--- config.mk ---
export PLATFORM = asap7
export DESIGN_NAME = arbiter_writeback_flat
export DESIGN_NICKNAME = d
export VERILOG_FILES = /design/src/rtl/arbiter_pkg.sv /design/src/rtl/arbiter_writeback_if.sv /design/src/rtl/wb_fifo.sv /design/src/rtl/arbiter_writeback.sv /design/src/flat_wrapper.sv
export SDC_FILE = /design/constraint.sdc
export NUM_CORES = 1
export LEC_CHECK = 0
export ABC_AREA = 0
export BUFFER_PORTS_ARGS = -buffer_cell BUFx2_ASAP7_75t_R
export CAP_MARGIN = 20
export CORE_UTILIZATION = 58
export CORNER = BC
export DETAILED_ROUTE_END_ITERATION = 7
export PLACE_DENSITY = 0.83
export SETUP_SLACK_MARGIN = 40.0
export SLEW_MARGIN = 10
export SYNTH_ARGS = -nofsm -noshare
export SYNTH_HDL_FRONTEND = slang
export SYNTH_SLANG_ARGS = --single-unit
--- constraint.sdc ---
# times in ps, capacitances in fF
create_clock -name clk -period 260 [get_ports clk]
set_input_delay 13 -clock clk [delete_from_list [all_inputs] [get_ports clk]]
set_output_delay 13 -clock clk [all_outputs]
set_load 2 [all_outputs]
--- src/rtl/arbiter_pkg.sv ---
// Shared definitions for the arbiter write-back path.
//  - DATA_W / ORDER_W : result and order-tag widths
//  - FIFO_DEPTH       : default number of buffered results
//  - ORDER_NOP        : order tag meaning "accept and discard"
//  - REG0..REG3       : register-file index constants
//  - wb_state_t       : write-back FSM encoding
//  - wb_entry_t       : one buffered result {order, dest, data}
//  - is_operand_dest  : true for the registers read by the arbiter
package arbiter_pkg;

  localparam int DATA_W     = 8;
  localparam int ORDER_W    = 3;
  localparam int FIFO_DEPTH = 2;

  localparam logic [ORDER_W-1:0] ORDER_NOP = 3'b111;

  localparam logic [1:0] REG0 = 2'd0;
  localparam logic [1:0] REG1 = 2'd1;
  localparam logic [1:0] REG2 = 2'd2;
  localparam logic [1:0] REG3 = 2'd3;

  typedef enum logic [1:0] {
    IDLE   = 2'd0,
    CHECK  = 2'd1,
    HOLD   = 2'd2,
    COMMIT = 2'd3
  } wb_state_t;

  typedef struct packed {
    logic [ORDER_W-1:0] order;
    logic [1:0]         dest;
    logic [DATA_W-1:0]  data;
  } wb_entry_t;

  // reg_0 and reg_3 feed the arbiter read ports, so writes to them must wait
  // while the arbiter is selecting.
  function automatic logic is_operand_dest(input logic [1:0] dest);
    return (dest == REG0) || (dest == REG3);
  endfunction

endpackage

--- src/rtl/arbiter_writeback_if.sv ---
// Result handshake between a producer and the write-back block.
//  wb_valid  producer has a result
//  wb_ready  write-back can accept (transfer on wb_valid && wb_ready)
//  wb_data   result value
//  wb_dest   destination register index 0..3
//  wb_order  order tag; ORDER_NOP means accept and discard
// master = producer side, slave = write-back side.
interface arbiter_writeback_if;
  import arbiter_pkg::*;

  logic                wb_valid;
  logic                wb_ready;
  logic [DATA_W-1:0]   wb_data;
  logic [1:0]          wb_dest;
  logic [ORDER_W-1:0]  wb_order;

  modport master (
    output wb_valid, wb_data, wb_dest, wb_order,
    input  wb_ready
  );

  modport slave (
    input  wb_valid, wb_data, wb_dest, wb_order,
    output wb_ready
  );

endinterface

--- src/rtl/wb_fifo.sv ---
// Small synchronous FIFO of write-back entries.
//  clk, rst_n   clock, asynchronous active-low reset
//  push         write push_entry (ignored when full)
//  push_entry   entry to store
//  pop          drop the head entry (ignored when empty)
//  head         current oldest entry
//  full, empty  occupancy flags from the registered count
//  count        number of stored entries
module wb_fifo
  import arbiter_pkg::*;
#(
  parameter int  DEPTH = FIFO_DEPTH,
  localparam int PTR_W = (DEPTH > 1) ? $clog2(DEPTH) : 1,
  localparam int CNT_W = $clog2(DEPTH) + 1
) (
  input  logic             clk,
  input  logic             rst_n,
  input  logic             push,
  input  wb_entry_t        push_entry,
  input  logic             pop,
  output wb_entry_t        head,
  output logic             full,
  output logic             empty,
  output logic [CNT_W-1:0] count
);

  wb_entry_t        mem_r [DEPTH];
  logic [PTR_W-1:0] wr_ptr_r;
  logic [PTR_W-1:0] rd_ptr_r;
  logic [CNT_W-1:0] count_r;
  logic             do_push_s;
  logic             do_pop_s;

  assign full      = (count_r == CNT_W'(DEPTH));
  assign empty     = (count_r == CNT_W'(0));
  assign count     = count_r;
  assign head      = mem_r[rd_ptr_r];
  assign do_push_s = push && !full;
  assign do_pop_s  = pop && !empty;

  // Storage, pointers (wrap modulo DEPTH) and occupancy count.
  always_ff @(posedge clk or negedge rst_n) begin
    if (!rst_n) begin
      wr_ptr_r <= PTR_W'(0);
      rd_ptr_r <= PTR_W'(0);
      count_r  <= CNT_W'(0);
      for (int i = 0; i < DEPTH; i++) begin
        mem_r[i] <= '0;
      end
    end else begin
      if (do_push_s) begin
        mem_r[wr_ptr_r] <= push_entry;
        wr_ptr_r        <= wr_ptr_r + PTR_W'(1);
      end
      if (do_pop_s) begin
        rd_ptr_r <= rd_ptr_r + PTR_W'(1);
      end
      case ({do_push_s, do_pop_s})
        2'b10:   count_r <= count_r + CNT_W'(1);
        2'b01:   count_r <= count_r - CNT_W'(1);
        default: count_r <= count_r;
      endcase
    end
  end

endmodule

--- src/rtl/arbiter_writeback.sv ---
// Write-back stage: buffers results from the handshake and commits them, in
// acceptance order, into a 4-entry register file. Commits to reg_0/reg_3 wait
// while arbiter_sel is high so the arbiter's operands stay stable.
//  clk, rst_n    clock, asynchronous active-low reset (released synchronously
//                by the reset source)
//  wb            result handshake (slave side)
//  arbiter_sel   arbiter read in progress
//  reg_0..reg_3  register file contents
//  wb_done       one-cycle pulse per commit or discard
//  wb_busy       FIFO non-empty or FSM not idle
module arbiter_writeback
  import arbiter_pkg::*;
#(
  parameter int DEPTH = FIFO_DEPTH
) (
  input  logic                clk,
  input  logic                rst_n,
  arbiter_writeback_if.slave  wb,
  input  logic                arbiter_sel,
  output logic [DATA_W-1:0]   reg_0,
  output logic [DATA_W-1:0]   reg_1,
  output logic [DATA_W-1:0]   reg_2,
  output logic [DATA_W-1:0]   reg_3,
  output logic                wb_done,
  output logic                wb_busy
);

  localparam int CNT_W = $clog2(DEPTH) + 1;

  wb_state_t          state_r;
  logic [DATA_W-1:0]  reg_file_r [4];
  logic               wb_done_r;

  wb_entry_t          push_entry_s;
  wb_entry_t          head_s;
  logic               fifo_full_s;
  logic               fifo_empty_s;
  logic [CNT_W-1:0]   fifo_count_s;
  logic               push_s;
  logic               pop_s;
  logic               commit_s;
  logic               head_is_nop_s;

  // Ready depends only on the registered count, never on wb_valid.
  assign wb.wb_ready   = !fifo_full_s;
  assign push_s        = wb.wb_valid && !fifo_full_s;
  assign push_entry_s  = '{order: wb.wb_order, dest: wb.wb_dest, data: wb.wb_data};
  assign head_is_nop_s = (head_s.order == ORDER_NOP);

  wb_fifo #(.DEPTH(DEPTH)) u_fifo (
    .clk        (clk),
    .rst_n      (rst_n),
    .push       (push_s),
    .push_entry (push_entry_s),
    .pop        (pop_s),
    .head       (head_s),
    .full       (fifo_full_s),
    .empty      (fifo_empty_s),
    .count      (fifo_count_s)
  );

  // Decide whether the head leaves the FIFO this cycle. The register write
  // lands on the edge that enters COMMIT, which gives the two-edge
  // accept-to-update latency; COMMIT itself only picks the next state.
  always_comb begin
    pop_s    = 1'b0;
    commit_s = 1'b0;
    case (state_r)
      CHECK: begin
        if (head_is_nop_s) begin
          pop_s = 1'b1;
        end else if (is_operand_dest(head_s.dest) && arbiter_sel) begin
          pop_s = 1'b0;
        end else begin
          pop_s    = 1'b1;
          commit_s = 1'b1;
        end
      end
      HOLD: begin
        if (!arbiter_sel) begin
          pop_s    = 1'b1;
          commit_s = 1'b1;
        end else begin
          pop_s    = 1'b0;
        end
      end
      default: begin
        pop_s    = 1'b0;
        commit_s = 1'b0;
      end
    endcase
  end

  // Write-back FSM, register file and done pulse.
  always_ff @(posedge clk or negedge rst_n) begin
    if (!rst_n) begin
      state_r   <= IDLE;
      wb_done_r <= 1'b0;
      for (int i = 0; i < 4; i++) begin
        reg_file_r[i] <= DATA_W'(0);
      end
    end else begin
      // Every pop is exactly one commit or one discard.
      wb_done_r <= pop_s;
      if (commit_s) begin
        reg_file_r[head_s.dest] <= head_s.data;
      end
      case (state_r)
        IDLE: begin
          state_r <= fifo_empty_s ? IDLE : CHECK;
        end
        CHECK: begin
          if (head_is_nop_s) begin
            // Another entry remains after this pop, or one arrives now.
            state_r <= ((fifo_count_s > CNT_W'(1)) || push_s) ? CHECK : IDLE;
          end else if (commit_s) begin
            state_r <= COMMIT;
          end else begin
            state_r <= HOLD;
          end
        end
        HOLD: begin
          state_r <= commit_s ? COMMIT : HOLD;
        end
        COMMIT: begin
          state_r <= (!fifo_empty_s || push_s) ? CHECK : IDLE;
        end
        default: begin
          state_r <= IDLE;
        end
      endcase
    end
  end

  assign reg_0   = reg_file_r[0];
  assign reg_1   = reg_file_r[1];
  assign reg_2   = reg_file_r[2];
  assign reg_3   = reg_file_r[3];
  assign wb_done = wb_done_r;
  assign wb_busy = !fifo_empty_s || (state_r != IDLE);

endmodule

--- src/flat_wrapper.sv ---
// flat-port wrapper written by rule: the top's interface ports become plain ports
module arbiter_writeback_flat import arbiter_pkg::*;
#(
  parameter int DEPTH = FIFO_DEPTH
)
  (clk, rst_n, arbiter_sel, reg_0, reg_1, reg_2, reg_3, wb_done, wb_busy, wb_wb_valid, wb_wb_data, wb_wb_dest, wb_wb_order, wb_wb_ready);
  arbiter_writeback_if wb_i ();
  input  logic clk;
  input  logic rst_n;
  input  logic arbiter_sel;
  output logic [DATA_W-1:0] reg_0;
  output logic [DATA_W-1:0] reg_1;
  output logic [DATA_W-1:0] reg_2;
  output logic [DATA_W-1:0] reg_3;
  output logic wb_done;
  output logic wb_busy;
  input wire logic [$bits(wb_i.wb_valid)-1:0] wb_wb_valid;
  input wire logic [$bits(wb_i.wb_data)-1:0] wb_wb_data;
  input wire logic [$bits(wb_i.wb_dest)-1:0] wb_wb_dest;
  input wire logic [$bits(wb_i.wb_order)-1:0] wb_wb_order;
  output wire logic [$bits(wb_i.wb_ready)-1:0] wb_wb_ready;
  assign wb_i.wb_valid = wb_wb_valid;
  assign wb_i.wb_data = wb_wb_data;
  assign wb_i.wb_dest = wb_wb_dest;
  assign wb_i.wb_order = wb_wb_order;
  assign wb_wb_ready = wb_i.wb_ready;
  arbiter_writeback #(.DEPTH(DEPTH)) u_core (.clk(clk), .rst_n(rst_n), .wb(wb_i), .arbiter_sel(arbiter_sel), .reg_0(reg_0), .reg_1(reg_1), .reg_2(reg_2), .reg_3(reg_3), .wb_done(wb_done), .wb_busy(wb_busy));
endmodule
# After elaboration in Yosys (flattened, before gate mapping)
# Cells that the tools add are included.
# classes
add_sub_neg	4
order_cmp	6
n_eq_ne	8
muxes	22
n_bitwise	3
reduce_logical	17
# ops
cell	count
$mux W13	4
$bwmux W32	1
$bwmux W26	1
$demux W8 S2	1
$demux W13 S1	1
$eq A2 B2 Y1 const B	5
$mux W1	8
$mux W8	1
$pmux W2 S4	1
$logic_and A1 B1 Y1	6
$logic_not A2 Y1	3
$eq A2 B1 Y1 const B	2
$ge A2 B2 Y1 const B	2
$logic_or A1 B1 Y1	4
$not A1 Y2	2
$pmux W1 S2	2
$pmux W2 S2	1
$reduce_bool A2 Y1	2
$eq A3 B3 Y1 const B	1
$ge A3 B3 Y1 const B	1
$lt A3 B1 Y1 const B	1
$not A2 Y3	1
$add A1 B1 Y1 const B	2
$add A2 B1 Y2 const B	1
other kinds (5)	6
# totals
ff_bits	65
input_bits	17
out_inout_bits	35
wordCells	75

# Logic depth before layout (Yosys ltp)
# Gate-level depths: netlist of the first run.
# logic_depth
word_depth	13
mapped_depth	8
mapped_depth_nobuf	5

# Hierarchy
# From an unflattened synthesis of the first run, not the netlist that was laid out.
# unflattened
cells_unflattened	331
area_unflattened_um2	47.939
# by_module_without_submodules
mod	n_inst	cells_each	area_each_um2	seq_area_each_um2
arbiter_writeback	1	177	25.384	13.268
wb_fifo	1	154	22.555	11.372

# Worst setup path after synthesis of the first run
# Ideal clock, no wire load.
# synth_path
path_type	register to register
startpoint	reg u_core.u_fifo.mem_r[8] (netlist bit)
endpoint	reg u_core.reg_file_r, in the netlist u_core.reg_3[0]
setup_ps	16.0
arrival_time_ps	191.7
t_required_ps	244.0
setup_slack_ps	52.3
stages_incl_launch_ff	8
path_buffers	2
period_less_slack_ps	207.7
cell_sequence	DFFASRHQNx1 > XNOR2x2 > AND3x1 > OR4x2 > AND2x4 > BUFx12f > BUFx12f > OAI22x1
# synth_between
elab_chain_len	9
word_cells_on_any_way	17
classes_between	2 x order compare; 1 x eq/ne; 9 x mux; 1 x bitwise; 4 x reduce/logical
# synth_rtl
element	line	text
from (decl)	wb_fifo.sv:27	wb_entry_t mem_r [DEPTH];
from (signal, indexed assignment)	wb_fifo.sv:52	mem_r[wr_ptr_r] <= push_entry;
$mux W13 (implied by the code) (*) (3 in series)	wb_fifo.sv:37	assign head = mem_r[rd_ptr_r];
$not A2 Y3 (implied by the code) (tied with other cells)	arbiter_writeback.sv:106	reg_file_r[head_s.dest] <= head_s.data;
$ge A3 B3 Y1 (implied by the code) (tied with other cells)	arbiter_writeback.sv:106	
$logic_and A1 B1 Y1 (on tied branches)	arbiter_writeback.sv:106, arbiter_writeback.sv:72	
$mux W8 (implied by the code) / $mux W1 (equally long branches)	arbiter_writeback.sv:106, arbiter_writeback.sv:72	
$demux W8 S2 / $mux W1 (equally long branches)	arbiter_writeback.sv:106, arbiter_writeback.sv:70	
$bwmux W32 / $pmux W1 S2 (equally long branches)	arbiter_writeback.sv:106, arbiter_writeback.sv:68	
to (signal, indexed assignment)	arbiter_writeback.sv:106	
to (decl)	arbiter_writeback.sv:31	logic [DATA_W-1:0] reg_file_r [4];
# Every way passes the cells marked *; elsewhere a longest branch is shown, timed or not. The select of a mux whose other input is x is not followed.
# A chain may end at the register's enable or synchronous reset.

# Final worst setup path of the first run
# layout_path
startpoint	reg u_core.u_fifo.mem_r[9] (netlist bit)
endpoint	reg u_core.reg_file_r, in the netlist u_core.reg_3[5]
# The elaborated chain is that of the path after synthesis.

==> results by group, run 1 <==
Timing
  – Fmax: 4700 MHz
  – Final Hold Vio Count: 0
  – Setup-failing EPs final: 0
  – Tcrit/Tclk final: 0.819
  – Setup tns final: 0 ps
  – Final min period: 213 ps
  – Worst-Margin Slew: 99.9 ps
  – Max_slew headroom: 0.688
  – RSZ-0062 raised after global routing: no
  – Clk_skew: 3.94 ps
  – Final Max Slew Viols: 0
  – Final setup margin: 47.0 ps

Route
  – 1st-pass router iterations: 4
  – Total number of vias: 3508
  – # DRC: 0
  – Drt first-iter violations: 64
  – WL per Instance: 1.63 um
  – Routed WL: 901 um
  – Post-route ant nets: 0
  – Via/cell ratio: 6.34

Logic synthesis
  – Largest family of logic cells by synthesized area: compound AO/OA/AOI/OAI gates
  – Seq/Total Area, Yosys: 0.503
  – Post-Synthesis Cells: 322
  – Compound-Gate Fraction of Synth Area: 0.209
  – Adder-cell share of the synthesized area: 0
  – Warnings, synthesis: 1
  – Post-synthesis xor/xnor area fraction: 0.0131
  – Synthesized area per cell: 0.152 um2
  – Cell Area, Synth: 49.0 um2
  – Flops & latches, synth: 65
  – Simple-gate share of the synthesized area: 0.193
  – Synth cell types: 31

CTS
  – Worst-Skew Late Latency: 46 ps
  – TritonCTS clock tree: built
  – Clock-pin transition on the worst setup and hold timing paths: 24 ps
  – Root buf cell: BUFx2
  – Maximum level of the CTS H-tree: 3
  – Deepest clock path buffer count: 2
  – Num CTS Buffers: 9
  – Clk sinks: 65

Cells and area
  – Final Core Density: 0.753
  – Multi-input logic area: 20.5 um2
  – Most common cell after layout, fill and taps aside: BUFx2
  – Antenna cells: 0
  – Most frequent cells in the layout: 99 x BUFx2, 65 x DFFASRHQNx1, 65 x TIEHIx1
  – Layout area overhead: 25.0%
  – Seq. cell area: 24.6 um2
  – Share of cells above drive strength 1: 0.329
  – FILL cells: 417
  – Nets: 499

Pwr
  – Worst vdd ir: 0.0101 V
  – Sw frac: 0.427
  – Clock power frac: 0.103
  – Sequential power share: 0.337
  – Gate power share: 0.560
  – Internal Pwr Total: 1430 uW
  – Power per cell area: 40700 nW/um2
  – Leakage: 0.0283 uW
  – Switching power: 1060 uW

Place
  – DP Wirelength: 652 um
  – Placement Setup Slack: 25.3 ps
  – IO Port Bufs: 51
  – Gp weighted congestion: 0.567

Run
  – Max Cap Viol: 0

Worst setup path
  – Startpoint type of the worst setup path: flip-flop
  – Crit. End Element: flip-flop
  – CP cell instances: XNOR2x2 -> AND3x1 -> OR4x2 -> AO221x1 -> OAI22x1
  – Worst-path fanout max: 5
  – Crit path max-delay family: flip-flops
  – Max stage delay on crit path: 57 ps
  – CP bufs+invs: 0
  – Slowest CP cell: DFFASRHQNx1
  – CP required: 291 ps
  – WS Path Type: reg -> reg
  – Worst Path Arrival: 244 ps

Min path
  – HP Class: in -> reg

Floorplanning
  – Cell row count: 33
  – Die Area: 125 um2
  – I/O pins: 52
  – Die Y: 11.2 um
  – CORE AREA: 81.3 um2
  – Initial core utilization: 0.602
  – Chip width: 11.2 um

Global routing
  – Vias in the first global route: 3255
  – Global route overflow: 0
  – First-pass GRT wire length: 1.49 mm
  – Largest net degree at the start of global routing: 38
  – GRT Total Usage: 0.0909

Run status
  – Status: finished clean
==> stage by stage <==
stage	area [um2]	hold slack (ps)	cells	power [uW]
6_report	61.2	2.93	553	2490
5_1_grt	61.2	0.434	553	2580
4_1_cts	60.4	0.350	543	2470
3_5_place_dp	56.4	28.6	495	2200
3_3_place_gp	56.4	28.0	495	2170
2_1_floorplan	51.8	-3.90	386	2030
==> worst paths after layout <==
path,cells after the start,slack [ps],from,endpoint
worst min register to register,1,39,u_core.reg_0[3],u_core.reg_0[3]
worst max register to register,5,47,u_core.u_fifo.mem_r[9],u_core.reg_3[5]
worst min-delay path,5,3,wb_wb_dest[1],u_core.u_fifo.mem_r[9]
max in group asynchronous,5,208,rst_n,u_core.reg_1[6]
min in group asynchronous,5,11,rst_n,u_core.u_fifo.mem_r[10]
worst max-delay path,5,47,u_core.u_fifo.mem_r[9],u_core.reg_3[5]
==> state kept, by name (all words and copies together) (netlist names) <==
name	count
u_core.reg_3	8
u_core.reg_0	8
u_core.u_fifo.mem_r	26
u_core.state_r	2
u_core.u_fifo.wr_ptr_r	1
u_core.u_fifo.rd_ptr_r	1
u_core.reg_2	8
u_core.u_fifo.count	2
u_core.reg_1	8
u_core.wb_done	1
==> timing repair <==
action                     CTS  global route
hold endpoints to repair    55            11
setup endpoints to repair   32            15
hold buffers                30             7
cloned                       0             1
setup buffers                2             2
gates resized for setup      1             0
==> Yosys cell counts <==
master	count	share of area
OR2x2	4	0.0071
OA211x2	1	0.0024
AO21x1	27	0.048
TIEHIx1	1	0.00089
OA33x2	1	0.0030
OR4x1	1	0.0021
AND4x1	1	0.0021
OA21x2	9	0.019
NOR2x1	26	0.046
AND2x2	18	0.032
OA31x2	1	0.0045
AND2x4	1	0.0030
NOR3x1	1	0.0033
BUFx6f	1	0.0030
DFFASRHQNx1	65	0.50
AO32x1	1	0.0024
OR3x1	31	0.055
OR4x2	1	0.0024
AO221x1	1	0.0030
BUFx3	2	0.0036
BUFx12f	3	0.016
XNOR2x2	4	0.013
BUFx2	12	0.018
NAND3x1	3	0.0098
AOI21x1	12	0.029
AND3x1	6	0.011
OR5x1	1	0.0024
NAND2x1	9	0.016
INVx1	44	0.039
INVx2	1	0.0012
OAI22x1	33	0.098
==> worst reg2reg max path, stage delays in order (launching register included) <==
cell,delay (ps)
DFFASRHQNx1,57
XNOR2x2,34
AND3x1,15
OR4x2,40
AO221x1,38
OAI22x1,15
==> logic make-up after synthesis <==
kind of cell	after synthesis
buffers and inverters	63
XOR/XNOR	4
other	1
AO/OA/AOI/OAI	86
flip-flops	65
AND/OR/NAND/NOR	103
==> power groups by stage <==
stage               clock, uW  combinational [uW]  sequential (uW)
finish                    257                1400              840
detailed placement          0                1330              865
floorplan                   0                1200              829
global placement            0                1310              862
CTS                       255                1370              841
global route              269                1460              853
==> layer usage <==
layer | track usage | wire (um)
M2 | 0.203 | 322
M3 | 0.188 | 461
M4 | 0.0269 | 91
M5 | 0.0260 | 25
M6 | 0 | 0
M7 | 0 | 0
==> area by class of cell <==
type	count	share of cell area
sequential	65	0.402
multi-input combinational	194	0.335
timing repair buffer	102	0.128
tie	65	0.0464
inverter	45	0.0324
tap	66	0.0314
clock buffer	13	0.0207
clock inverter	3	0.00429
Note: power is estimated with default switching activity, not from simulation.
==> inputs of run 2 (changes only) <==
Settings changed: CORE_UTILIZATION 58 to 52, PLACE_DENSITY 0.83 to 0.78.
Clock period 260 ps to 178 ps, I/O delays scaled along.
==> run 2 against run 1 <==
The flow now finishes with violations (negative setup slack). Register-to-register slack worse by 70 ps. First-iteration DRC count grew 53%. Sequential cell count did not move. Sequential power grew 46%. Worst hold slack better by 2.1 ps. Count of clock-buffer cells in the layout increased by 1. Non-clock buffer count is 47 higher. Largest power group unchanged. Highest routed layer unchanged.
==> results by group, run 2 (same netlist as run 1, synthesis figures left out) <==
Worst setup path
  – CP cell instances: BUFx6f -> NOR2x1 -> AO32x1 -> OR4x2 -> BUFx3 -> AOI21x1 -> BUFx6f -> OAI22x1 (was XNOR2x2 -> AND3x1 -> OR4x2 -> AO221x1 -> OAI22x1)
  – Reg2reg path depth: 8 (was 5)
  – Startpoint type of the worst setup path: flip-flop (unchanged)
  – CP required: 218 ps (was 291 ps)
  – Crit. End Element: flip-flop (unchanged)
  – WS Path Type: reg -> reg (unchanged)
  – Worst Path Arrival: 241 ps (was 244 ps)
  – Worst-path fanout max: 8 (was 5)
  – Slowest CP cell: DFFASRHQNx1 (unchanged)
  – Crit path max-delay family: buffers and inverters (was flip-flops)
  – FF-to-FF End: u_core.reg_0[6] (was u_core.reg_3[5])
  – Internal reg-to-reg setup slack: -23 ps (was 47 ps)
  – Most numerous cell on the critical path: BUFx6f
  – Max stage delay on crit path: 48 ps (was 57 ps)
  – Worst R2R Start: u_core.u_fifo.rd_ptr_r (was u_core.u_fifo.mem_r[9])
  – CP bufs+invs: 3 (was 0)

CTS
  – TritonCTS clock tree: built (unchanged)
  – Deepest clock path buffer count: 2 (unchanged)
  – Clk sinks: 65 (unchanged)
  – Num CTS Buffers: 9 (unchanged)
  – Root buf cell: BUFx2 (unchanged)
  – Worst-Skew Late Latency: 47 ps (was 46 ps)
  – Clock-pin transition on the worst setup and hold timing paths: 23 ps (was 24 ps)
  – Maximum level of the CTS H-tree: 3 (unchanged)

Place
  – Gp weighted congestion: 0.558 (was 0.567)
  – Placement Setup Slack: -24.1 ps (was 25.3 ps)
  – IO Port Bufs: 51 (unchanged)
  – Placed cells: 528 (was 495)
  – DP Wirelength: 685 um (was 652 um)

Timing
  – Worst-Margin Slew: 94.9 ps (was 99.9 ps)
  – Setup tns final: -607 ps (was 0 ps)
  – Final Hold Vio Count: 0 (unchanged)
  – Final Max Slew Viols: 0 (unchanged)
  – Worst Hold Margin: 5.03 ps (was 2.93 ps)
  – Final setup margin: -22.9 ps (was 47.0 ps)
  – Final min period: 201 ps (was 213 ps)
  – Fmax: 4980 MHz (was 4700 MHz)
  – Setup-failing EPs final: 35 (was 0)
  – Tcrit/Tclk final: 1.13 (was 0.819)
  – Clk_skew: 4.49 ps (was 3.94 ps)
  – Max_slew headroom: 0.703 (was 0.688)
  – RSZ-0062 raised after global routing: yes (was no)

Pwr
  – Sequential power share: 0.295 (was 0.337)
  – Clock power frac: 0.095 (was 0.103)
  – Switching power: 1710 uW (was 1060 uW)
  – Sw frac: 0.410 (was 0.427)
  – Gate power share: 0.610 (was 0.560)
  – Overall power: 4180 uW (was 2490 uW)
  – Worst vdd ir: 0.0175 V (was 0.0101 V)
  – Internal Pwr Total: 2470 uW (was 1430 uW)
  – Leakage: 0.0359 uW (was 0.0283 uW)
  – Power per cell area: 60600 nW/um2 (was 40700 nW/um2)

Floorplanning
  – CORE AREA: 91.3 um2 (was 81.3 um2)
  – I/O pins: 52 (unchanged)
  – Die Y: 11.7 um (was 11.2 um)
  – Chip width: 11.7 um (was 11.2 um)
  – Cell row count: 35 (was 33)
  – Initial core utilization: 0.536 (was 0.602)
  – Die Area: 137 um2 (was 125 um2)

Cells and area
  – Most common cell after layout, fill and taps aside: BUFx2 (unchanged)
  – Nets: 546 (was 499)
  – Largest register FFs: 26 (unchanged)
  – Layout area overhead: 40.8% (was 25.0%)
  – Most frequent cells in the layout: 103 x BUFx2, 65 x DFFASRHQNx1, 65 x TIEHIx1 (was 99 x BUFx2, 65 x DFFASRHQNx1, 65 x TIEHIx1)
  – Antenna cells: 0 (unchanged)
  – Post-Layout Cell Count: 603 (was 553)
  – Register name with the most flops: u_core.u_fifo.mem_r (unchanged)
  – FILL cells: 424 (was 417)
  – Share of cells above drive strength 1: 0.448 (was 0.329)

Run status
  – Status: complete, but fails checks (was finished clean)
  – Violations in the final reports: negative setup slack

Route
  – 1st-pass router iterations: 4 (unchanged)
  – Post-route ant nets: 0 (unchanged)
  – WL per Instance: 1.78 um (was 1.63 um)
  – # DRC: 0 (unchanged)
  – Drt first-iter violations: 98 (was 64)
  – Total number of vias: 3747 (was 3508)
  – Routed WL: 1.07 mm (was 901 um)
  – Via/cell ratio: 6.21 (was 6.34)

Global routing
  – Global route overflow: 0 (unchanged)
  – GRT Total Usage: 0.0995 (was 0.0909)
  – First-pass GRT wire length: 1.72 mm (was 1.49 mm)
  – Largest net degree at the start of global routing: 27 (was 38)
  – Vias in the first global route: 3481 (was 3255)

Min path
  – HP Class: in -> async (was in -> reg)

Run
  – Max Cap Viol: 0 (unchanged)
==> run 2: cell types whose count changed in the layout (fill, tap and decap cells not counted), moves of 6 or more <==
cell	before	now
NOR2x1	26	5
NOR2x2	0	21
NAND2x2	0	6
BUFx6f	3	16
NAND2x1	9	3
BUFx3	11	36
==> run 2: worst max-delay path by stage <==
| stage | from | slack, ps | endpoint | depth (start not counted) |
|---|---|---|---|---|
| detailed placement | u_core.u_fifo.rd_ptr_r | -24 | u_core.reg_0[7] | 6 |
| CTS | u_core.u_fifo.rd_ptr_r | -21 | u_core.reg_0[6] | 8 |
| floorplan | u_core.u_fifo.mem_r[9] | -26 | u_core.reg_3[0] | 7 |
| global placement | u_core.u_fifo.rd_ptr_r | -22 | u_core.reg_0[7] | 6 |
| finish | u_core.u_fifo.rd_ptr_r | -23 | u_core.reg_0[6] | 8 |
| global route | u_core.u_fifo.rd_ptr_r | -26 | u_core.reg_0[1] | 8 |
==> run 2: layout make-up <==
cell class | count | area, um2 | share of cell area
sequential | 65 | 24.6 | 0.357
timing repair buffer | 149 | 13.2 | 0.191
tap | 70 | 2.04 | 0.0296
clock inverter | 1 | 0.0729 | 0.00106
multi-input combinational | 194 | 22.6 | 0.328
clock buffer | 14 | 1.55 | 0.0224
tie | 65 | 2.84 | 0.0412
inverter | 45 | 2.04 | 0.0296
==> run 2: power groups by stage <==
stage / logic, uW / registers [uW] / clock network [uW]
final: 2550 / 1230 / 399
after global routing: 2650 / 1250 / 416
after CTS: 2480 / 1220 / 393
after detailed placement: 2250 / 1240 / 0
after global placement: 2220 / 1230 / 0
after floorplan: 1830 / 1220 / 0
==> run 2: worst reg2reg max path: cells and delay by family (launching register included) <==
kind                   cells  stage delay (ps)
AND/OR/NAND/NOR            2               44
flip-flops                 1               48
buffers and inverters      3               56
AO/OA/AOI/OAI              3               48
==> run 2: routing by layer <==
layer,track usage,vias up,wire length [um]
M1,-,1431,-
M2,0.213,2033,370
M3,0.217,242,566
M4,0.0279,41,102
M5,0.0259,0,32
M6,0,0,0
M7,0,-,0
==> run 2: repair_timing <==
action                                 CTS  global route
cloned                                   6             0
hold buffers                            44             0
endpoints found under the hold margin   54             0
setup endpoints to repair               66            66
setup buffers                            7             3
pin swaps                               35             9
gates resized for setup                 40            12
==> run 2: stage by stage <==
stage | util | instance area (um2)
2_1_floorplan | - | 53.3
5_1_grt | 0.755 | 69.0
3_5_place_dp | 0.660 | 60.3
6_report | 0.755 | 69.0
3_3_place_gp | 0.660 | 60.3
4_1_cts | 0.745 | 68.0
